<file path="config.mk">
export PLATFORM = ihp-sg13g2
export DESIGN_NAME = fpu_fma_param_flat
export DESIGN_NICKNAME = d
export VERILOG_FILES = /design/src/rtl/fpu_pkg.sv /design/src/rtl/fpu_fma_param_if.sv /design/src/rtl/fpu_lzc.sv /design/src/rtl/fpu_fma_param.sv /design/src/flat_wrapper.sv
export SDC_FILE = /design/constraint.sdc
export NUM_CORES = 2
export LEC_CHECK = 0
export BUFFER_PORTS_ARGS = -buffer_cell sg13g2_buf_2
export CAP_MARGIN = 10
export CORE_ASPECT_RATIO = 1.25
export CORE_MARGIN = 24
export CORE_UTILIZATION = 55
export DETAILED_ROUTE_END_ITERATION = 12
export PLACE_DENSITY = 0.79
export REMOVE_ABC_BUFFERS = 1
export SYNTH_ARGS = -nofsm -noshare
export SYNTH_HDL_FRONTEND = slang
export SYNTH_SLANG_ARGS = --single-unit
export TNS_END_PERCENT = 30
</file>
<file path="constraint.sdc">
create_clock -name clk -period 4.3 [get_ports clk]
set_input_delay 0.86 -clock clk [delete_from_list [all_inputs] [get_ports clk]]
set_output_delay 0.86 -clock clk [all_outputs]
set_load 0.005 [all_outputs]
</file>
<file path="src/rtl/fpu_pkg.sv">
// ============================================================================
// Module      : fpu_pkg
// Description : Shared FMA state encoding, boolean type and float helpers.
// Revision    : 1.0 - initial release
// ============================================================================
`default_nettype none

package fpu_pkg;

    typedef enum logic [2:0] {
        IDLE       = 3'd0,
        LOAD       = 3'd1,
        MULTIPLY   = 3'd2,
        ALIGN      = 3'd3,
        ACCUMULATE = 3'd4,
        NORMALIZE  = 3'd5,
        OUTPUT     = 3'd6,
        ERROR      = 3'd7
    } fma_state_e;

    typedef enum logic {
        FALSE = 1'b0,
        TRUE  = 1'b1
    } bool_e;

    function automatic int fp_bias(input int expbits);
        return (1 << (expbits - 1)) - 1;
    endfunction

    // An all-ones exponent marks an operand this unit refuses to compute with.
    function automatic bool_e fp_is_special(input logic [31:0] exp_field, input int expbits);
        return (exp_field == ((32'd1 << expbits) - 32'd1)) ? TRUE : FALSE;
    endfunction

endpackage

`default_nettype wire

</file>
<file path="src/rtl/fpu_fma_param_if.sv">
// ============================================================================
// Module      : fpu_fma_param_if
// Description : Operand request / answer bus between issuer and FMA unit.
// Revision    : 1.0 - initial release
// ============================================================================
`default_nettype none

interface fpu_fma_param_if #(
    parameter int EXPBITS = 8,
    parameter int MANBITS = 23,
    parameter int FP      = 1 + EXPBITS + MANBITS
);
    logic          req_in;
    logic          acc_sel_in;
    logic [FP-1:0] a_in;
    logic [FP-1:0] b_in;
    logic [FP-1:0] c_in;
    logic          busy_out;
    logic [FP-1:0] answer_out;
    logic          ready_answer_out;
    logic          overflow_out;
    logic          underflow_out;
    logic          invalid_out;
    logic [2:0]    state_out;

    modport master (
        output req_in, acc_sel_in, a_in, b_in, c_in,
        input  busy_out, answer_out, ready_answer_out,
        input  overflow_out, underflow_out, invalid_out, state_out
    );

    modport slave (
        input  req_in, acc_sel_in, a_in, b_in, c_in,
        output busy_out, answer_out, ready_answer_out,
        output overflow_out, underflow_out, invalid_out, state_out
    );
endinterface

`default_nettype wire

</file>
<file path="src/rtl/fpu_lzc.sv">
// ============================================================================
// Module      : fpu_lzc
// Description : Parametrised leading-zero counter with all-zero flag.
// Revision    : 1.0 - initial release
// ============================================================================
`default_nettype none

module fpu_lzc #(
    parameter  int WIDTH = 8,
    localparam int CW    = $clog2(WIDTH + 1)
) (
    input  wire logic [WIDTH-1:0] i_data,
    output logic      [CW-1:0]    o_count,
    output logic                  o_all_zero
);

    // Higher bits are visited last, so the most significant one wins.
    always_comb begin
        o_count = CW'(WIDTH);
        for (int i = 0; i < WIDTH; i++) begin
            if (i_data[i]) begin
                o_count = CW'(WIDTH - 1 - i);
            end
        end
    end

    assign o_all_zero = ~|i_data;

endmodule

`default_nettype wire

</file>
<file path="src/rtl/fpu_fma_param.sv">
// ============================================================================
// Module      : fpu_fma_param
// Description : Multi-cycle parametrised fused multiply-add with accumulator.
// Revision    : 1.0 - initial release
// ============================================================================
`default_nettype none

module fpu_fma_param #(
    parameter int EXPBITS = 8,
    parameter int MANBITS = 23,
    parameter int FP      = 1 + EXPBITS + MANBITS
) (
    input wire logic       clk,
    input wire logic       rst,
    fpu_fma_param_if.slave bus
);
    import fpu_pkg::*;

    localparam int c_BIAS  = fp_bias(EXPBITS);
    localparam int c_PW    = 2 * (MANBITS + 1);
    localparam int c_SW    = c_PW + 1;
    localparam int c_XW    = EXPBITS + 2;
    localparam int c_DW    = EXPBITS + 3;
    localparam int c_LW    = $clog2(c_SW + 1);
    localparam int c_NW    = c_XW + c_LW + 1;
    localparam int c_SHMAX = 2 * MANBITS + 4;
    localparam int c_SHW   = (c_DW > $clog2(c_SHMAX + 1)) ? c_DW : $clog2(c_SHMAX + 1);
    localparam int c_EMAX  = (1 << EXPBITS) - 1;

    typedef struct packed {
        logic               sign;
        logic [EXPBITS-1:0] exp;
        logic [MANBITS-1:0] man;
    } float_t;

    localparam float_t c_NAN = '{sign: 1'b0, exp: '1, man: MANBITS'(1) << (MANBITS - 1)};

    fma_state_e r_state, w_next;

    float_t                  r_a, r_b, r_c, r_acc, r_answer;
    bool_e                   r_a_zero, r_b_zero, r_c_zero, r_pzero;
    logic [c_PW-1:0]         r_prod, r_pal, r_cal;
    logic signed [c_XW-1:0]  r_pexp, r_exp;
    logic                    r_psign, r_ssign;
    logic [c_SW-1:0]         r_sum;
    logic                    r_ovf, r_unf, r_inv;

    logic                    w_invalid;
    logic [c_PW-1:0]         w_prod, w_cplace, w_small_in, w_small_sh;
    logic signed [c_XW-1:0]  w_pexp, w_cexp;
    logic signed [c_DW-1:0]  w_diff;
    logic [c_SHW-1:0]        w_adiff;
    logic [c_LW-1:0]         w_lz;
    logic                    w_zero;
    logic [c_SW-1:0]         w_shifted;
    logic signed [c_NW-1:0]  w_nexp;
    float_t                  w_norm;
    logic                    w_ovf, w_unf;

    // ------------------------------------------------------------------ FSM
    always_ff @(posedge clk or negedge rst) begin
        if (!rst) r_state <= IDLE;
        else      r_state <= w_next;
    end

    always_comb begin
        w_next = r_state;
        case (r_state)
            IDLE:       if (bus.req_in) w_next = LOAD;
            LOAD:       w_next = w_invalid ? ERROR : MULTIPLY;
            MULTIPLY:   w_next = ALIGN;
            ALIGN:      w_next = ACCUMULATE;
            ACCUMULATE: w_next = NORMALIZE;
            NORMALIZE:  w_next = OUTPUT;
            ERROR:      w_next = OUTPUT;
            OUTPUT:     w_next = IDLE;
            default:    w_next = IDLE;
        endcase
    end

    // -------------------------------------------------------- combinational
    assign w_invalid = (fp_is_special(32'(r_a.exp), EXPBITS) == TRUE) ||
                       (fp_is_special(32'(r_b.exp), EXPBITS) == TRUE) ||
                       (fp_is_special(32'(r_c.exp), EXPBITS) == TRUE);

    assign w_prod   = c_PW'({1'b1, r_a.man}) * c_PW'({1'b1, r_b.man});
    assign w_pexp   = c_XW'(r_a.exp) + c_XW'(r_b.exp) - c_XW'(c_BIAS);

    // The addend is widened to the product's binary point (2*MANBITS fraction bits).
    assign w_cplace = c_PW'({1'b1, r_c.man}) << MANBITS;
    assign w_cexp   = c_XW'(r_c.exp);
    assign w_diff   = {r_pexp[c_XW-1], r_pexp} - c_DW'(r_c.exp);
    assign w_adiff  = c_SHW'(w_diff[c_DW-1] ? -w_diff : w_diff);
    assign w_small_in = w_diff[c_DW-1] ? r_prod : w_cplace;
    assign w_small_sh = (w_adiff >= c_SHW'(c_SHMAX)) ? '0 : (w_small_in >> w_adiff);

    fpu_lzc #(.WIDTH(c_SW)) u_lzc (
        .i_data     (r_sum),
        .o_count    (w_lz),
        .o_all_zero (w_zero)
    );

    assign w_shifted = r_sum << w_lz;
    assign w_nexp    = {{(c_NW - c_XW){r_exp[c_XW-1]}}, r_exp} + c_NW'(2) - c_NW'(w_lz);
    assign w_ovf     = (w_nexp >= $signed(c_NW'(c_EMAX)));
    assign w_unf     = (w_nexp <= $signed(c_NW'(0)));

    always_comb begin
        w_norm = '{sign: r_ssign, exp: w_nexp[EXPBITS-1:0], man: w_shifted[c_SW-2 -: MANBITS]};
        if (w_zero) begin
            w_norm = '0;
        end else if (w_ovf) begin
            w_norm = '{sign: r_ssign, exp: '1, man: '0};
        end else if (w_unf) begin
            w_norm = '{sign: r_ssign, exp: '0, man: '0};
        end
    end

    // ------------------------------------------------------------- datapath
    always_ff @(posedge clk or negedge rst) begin
        if (!rst) begin
            r_a      <= '0;
            r_b      <= '0;
            r_c      <= '0;
            r_a_zero <= FALSE;
            r_b_zero <= FALSE;
            r_c_zero <= FALSE;
            r_pzero  <= FALSE;
            r_prod   <= '0;
            r_pexp   <= '0;
            r_psign  <= 1'b0;
            r_pal    <= '0;
            r_cal    <= '0;
            r_exp    <= '0;
            r_sum    <= '0;
            r_ssign  <= 1'b0;
        end else begin
            case (r_state)
                IDLE: begin
                    if (bus.req_in) begin
                        r_a <= float_t'(bus.a_in);
                        r_b <= float_t'(bus.b_in);
                        r_c <= bus.acc_sel_in ? r_acc : float_t'(bus.c_in);
                    end
                end
                LOAD: begin
                    r_a_zero <= (r_a.exp == '0) ? TRUE : FALSE;
                    r_b_zero <= (r_b.exp == '0) ? TRUE : FALSE;
                    r_c_zero <= (r_c.exp == '0) ? TRUE : FALSE;
                end
                MULTIPLY: begin
                    r_pzero <= (r_a_zero == TRUE || r_b_zero == TRUE) ? TRUE : FALSE;
                    r_prod  <= (r_a_zero == TRUE || r_b_zero == TRUE) ? '0 : w_prod;
                    r_pexp  <= w_pexp;
                    r_psign <= r_a.sign ^ r_b.sign;
                end
                ALIGN: begin
                    if (r_pzero == TRUE) begin
                        r_pal <= '0;
                        r_cal <= (r_c_zero == TRUE) ? '0 : w_cplace;
                        r_exp <= w_cexp;
                    end else if (r_c_zero == TRUE) begin
                        r_pal <= r_prod;
                        r_cal <= '0;
                        r_exp <= r_pexp;
                    end else if (!w_diff[c_DW-1]) begin
                        r_pal <= r_prod;
                        r_cal <= w_small_sh;
                        r_exp <= r_pexp;
                    end else begin
                        r_pal <= w_small_sh;
                        r_cal <= w_cplace;
                        r_exp <= w_cexp;
                    end
                end
                ACCUMULATE: begin
                    if (r_psign == r_c.sign) begin
                        r_sum   <= c_SW'(r_pal) + c_SW'(r_cal);
                        r_ssign <= r_psign;
                    end else if (r_pal >= r_cal) begin
                        r_sum   <= c_SW'(r_pal - r_cal);
                        r_ssign <= r_psign;
                    end else begin
                        r_sum   <= c_SW'(r_cal - r_pal);
                        r_ssign <= r_c.sign;
                    end
                end
                default: ;
            endcase
        end
    end

    // Answer and flags are registered on entry to OUTPUT so they line up with the pulse.
    always_ff @(posedge clk or negedge rst) begin
        if (!rst) begin
            r_answer <= '0;
            r_acc    <= '0;
            r_ovf    <= 1'b0;
            r_unf    <= 1'b0;
            r_inv    <= 1'b0;
        end else begin
            case (r_state)
                NORMALIZE: begin
                    r_answer <= w_norm;
                    r_ovf    <= ~w_zero & w_ovf;
                    r_unf    <= ~w_zero & ~w_ovf & w_unf;
                    r_inv    <= 1'b0;
                end
                ERROR: begin
                    r_answer <= c_NAN;
                    r_ovf    <= 1'b0;
                    r_unf    <= 1'b0;
                    r_inv    <= 1'b1;
                end
                OUTPUT: r_acc <= r_answer;
                default: ;
            endcase
        end
    end

    assign bus.busy_out         = (r_state != IDLE);
    assign bus.ready_answer_out = (r_state == OUTPUT);
    assign bus.answer_out       = r_answer;
    assign bus.overflow_out     = r_ovf;
    assign bus.underflow_out    = r_unf;
    assign bus.invalid_out      = r_inv;
    assign bus.state_out        = r_state;

endmodule

`default_nettype wire

</file>
<file path="src/flat_wrapper.sv">
// flat-port wrapper written by rule: the top's interface ports become plain ports
module fpu_fma_param_flat import fpu_pkg::*;
#(
    parameter int EXPBITS = 8,
    parameter int MANBITS = 23,
    parameter int FP      = 1 + EXPBITS + MANBITS
)
  (clk, rst, bus_req_in, bus_acc_sel_in, bus_a_in, bus_b_in, bus_c_in, bus_busy_out, bus_answer_out, bus_ready_answer_out, bus_overflow_out, bus_underflow_out, bus_invalid_out, bus_state_out);
  fpu_fma_param_if #(.EXPBITS(EXPBITS), .MANBITS(MANBITS), .FP(FP)) bus_i ();
  input wire logic clk;
  input wire logic rst;
  input wire logic [$bits(bus_i.req_in)-1:0] bus_req_in;
  input wire logic [$bits(bus_i.acc_sel_in)-1:0] bus_acc_sel_in;
  input wire logic [$bits(bus_i.a_in)-1:0] bus_a_in;
  input wire logic [$bits(bus_i.b_in)-1:0] bus_b_in;
  input wire logic [$bits(bus_i.c_in)-1:0] bus_c_in;
  output wire logic [$bits(bus_i.busy_out)-1:0] bus_busy_out;
  output wire logic [$bits(bus_i.answer_out)-1:0] bus_answer_out;
  output wire logic [$bits(bus_i.ready_answer_out)-1:0] bus_ready_answer_out;
  output wire logic [$bits(bus_i.overflow_out)-1:0] bus_overflow_out;
  output wire logic [$bits(bus_i.underflow_out)-1:0] bus_underflow_out;
  output wire logic [$bits(bus_i.invalid_out)-1:0] bus_invalid_out;
  output wire logic [$bits(bus_i.state_out)-1:0] bus_state_out;
  assign bus_i.req_in = bus_req_in;
  assign bus_i.acc_sel_in = bus_acc_sel_in;
  assign bus_i.a_in = bus_a_in;
  assign bus_i.b_in = bus_b_in;
  assign bus_i.c_in = bus_c_in;
  assign bus_busy_out = bus_i.busy_out;
  assign bus_answer_out = bus_i.answer_out;
  assign bus_ready_answer_out = bus_i.ready_answer_out;
  assign bus_overflow_out = bus_i.overflow_out;
  assign bus_underflow_out = bus_i.underflow_out;
  assign bus_invalid_out = bus_i.invalid_out;
  assign bus_state_out = bus_i.state_out;
  fpu_fma_param #(.EXPBITS(EXPBITS), .MANBITS(MANBITS), .FP(FP)) u_core (.clk(clk), .rst(rst), .bus(bus_i));
endmodule
</file>
==> out/qor.txt <==
Synthesis Warnings -> 1
Num Clock Sinks -> 384
Hold Buf Count CTS -> 0
Worst Hold Class -> reg -> reg
measured slew at the worst slew-check pin -> 0.864 ns
Core Box Area -> 194000 sq um
count leader, synth -> nand2_1
CP max stage cell -> xnor2_1
CTS Buf Count -> 57
max_cap viols -> 0
RR Startpoint -> u_core.r_b[5]
Worst EP arrival -> 5.06 ns
Main synth FF type -> dfrbpq_1
commonest cells in the netlist -> nand2_1, o21ai_1, buf_1
Starting Density -> 55.3%
CTS tree -> built
worst skew pair latency -> 0.29 ns
fin crit share -> 114%
delay of the slowest critical-path stage -> 0.24 ns
Synth Instances -> 9303
drt pass-1 iters -> 5
full die area -> 241000 sq um
DPL Wire Length -> 224000 um
most frequent cell on the critical path -> o21ai_1
Mean Syn Cell Area -> 11.6 sq um
Layout Nets -> 10700
clk buf depth -> 3
WL per Instance -> 25.4 um
gr ovfl total -> 0
min Tclk post-route -> 4.89 ns
vias in the first global route -> 61200
CTS clock-pin slew for the worst setup and hold paths -> 0.03 ns
final setup violation count -> 23
WS Path Type -> reg -> reg
Netlist Area Pre-Place -> 108000 sq um
Antenna Nets Post-Route -> 0
initial antenna violation count -> 1
setup TNS -> -8.20 ns
RD Place Congestion -> 0.587
Worst slew margin -> 65.6%
synthesized flop and latch total -> 384
Chip Height -> 542 um
WL final -> 269000 um
DRT iter0 DRCs -> 6108
Seq/Total Area, Yosys -> 17.5%
first-pass GRT wire length -> 408000 um
gr usage total -> 13.8%
synth top area cells -> dfrbpq_1, xnor2_1, nand2_1
worst hold start -> u_core.r_pal[24]
post-synth top area cell -> dfrbpq_1
overall die width -> 444 um
row cnt -> 130
Via density -> 6.52
startpoint types -> register
antenna cells -> 0
tap cells -> 0
failing checks -> setup timing
fmax -> 204 MHz
routed via count -> 68900
Port Buf Inserts -> 139
Worst EP required -> 4.46 ns
largest net degree at the start of global routing -> 9
outcome -> finished with violations
CP startpoint -> u_core.r_b[5]
# IOs -> 140
fraction of layout cells with a size suffix above 1 -> 5.98%
unrepaired setup endpoints after global routing -> yes
max-fanout violation count -> 0
Hold Fails Final Rpt -> 0
Area growth syn-to-layout -> 11.1%
Max Slew Vio Count -> 0
peak fanout along the critical path -> 6
post-synth cell types -> 35
Worst Hold Slack -> 0.290 ns
CTS root buf -> buf_16
skew final -> 0.0138 ns
DRC -> 0
share of the synthesized area in the top cell type -> 17.5%
Setup crit end kind -> register
H-tree levels -> 3
worst setup margin -> -0.594 ns
critical path: cells and delay by family, from the launching register on:
family | cells | cell delay (ns)
simple gates | 5 | 0.46
mux | 2 | 0.41
compound gates | 18 | 2.23
buf+inv | 8 | 0.76
xor+xnor | 4 | 0.71
flops | 1 | 0.20
flip-flops by register name, summed over array words and instances, names as in the netlist, 10 cells and up:
register and flops:
u_core.bus.answer_out 32, u_core.r_a 32, u_core.r_acc 32, u_core.r_b 32, u_core.r_c 32, u_core.r_cal 47, u_core.r_exp 10, u_core.r_pal 48
u_core.r_pexp 10, u_core.r_prod 48, u_core.r_sum 49
metrics by stage:
step / utilization (%) / instance area [sq um] / instances / worst slack, ns
after CTS: 61.0 / 119000 / 10500 / -0.339
after global placement: 59.2 / 115000 / 10400 / -0.370
after global routing: 61.5 / 120000 / 10600 / -1.02
after detailed placement: 59.2 / 115000 / 10400 / -0.533
after floorplan: - / 96800 / 8093 / -2.42
final: 61.5 / 120000 / 10600 / -0.594
area by class of cell:
cell class	count	area, sq um
Inverter	336	1840
Fill cell	10600	74800
Sequential cell	384	18800
Clock buffer	57	2590
Timing Repair Buffer	2427	19800
Multi-Input combinational cell	7373	76500
metal layers:
layer / track usage [%] / wire [um] / up-vias / share of wire, %
Metal5: 0 / 478 / - / 0.18
Metal4: 3.11 / 39000 / 103 / 15
Metal3: 17.9 / 97900 / 4450 / 36
Metal2: 36.1 / 131000 / 30700 / 49
Metal1: - / - / 33700 / -
cells in the final DEF, fill, tap and decap left out, drive strengths merged:
master and instances:
inv 336, and4 15, or2 209, or3 21
a21o 189, buf 2484, and2 237, nand3 183
or4 11, a221oi 131, nand2b 221, dfrbpq 384
xor2 311, a22oi 226, mux4 33, nor4 53
nand4 97, nor2 732, a21oi 731, mux2 381
and3 49, nor3 138, nand3b 34, nor2b 197
o21ai 1048, nand2 1351, xnor2 775
logic make-up after synthesis:
family / Yosys count / share of synthesized area, %
compound gates: 2325 / 21.3
xor+xnor: 1086 / 14.7
buf+inv: 1546 / 11.7
flops: 384 / 17.5
mux: 414 / 7.60
simple gates: 3548 / 27.2
what timing repair did:
item	in CTS	in global routing
pin swaps	87	111
gates resized for setup	68	114
setup buffers	109	67
setup endpoints to repair	27	138
final timing paths:
check / to / slack [ns] / cells after the start
max: u_core.r_prod[46] / -0.59 / 37
min: u_core.r_pal[24] / 0.29 / 2
max reg2reg: u_core.r_prod[46] / -0.59 / 37
min reg2reg: u_core.r_pal[24] / 0.29 / 2
max in group asynchronous: u_core.r_sum[7] / 2.32 / 6
min in group asynchronous: u_core.r_c[19] / 1.09 / 2
Power is left out: the tool's default activity adds up to more than one toggle a clock period on the data nets, which glitch-free logic cannot reach.
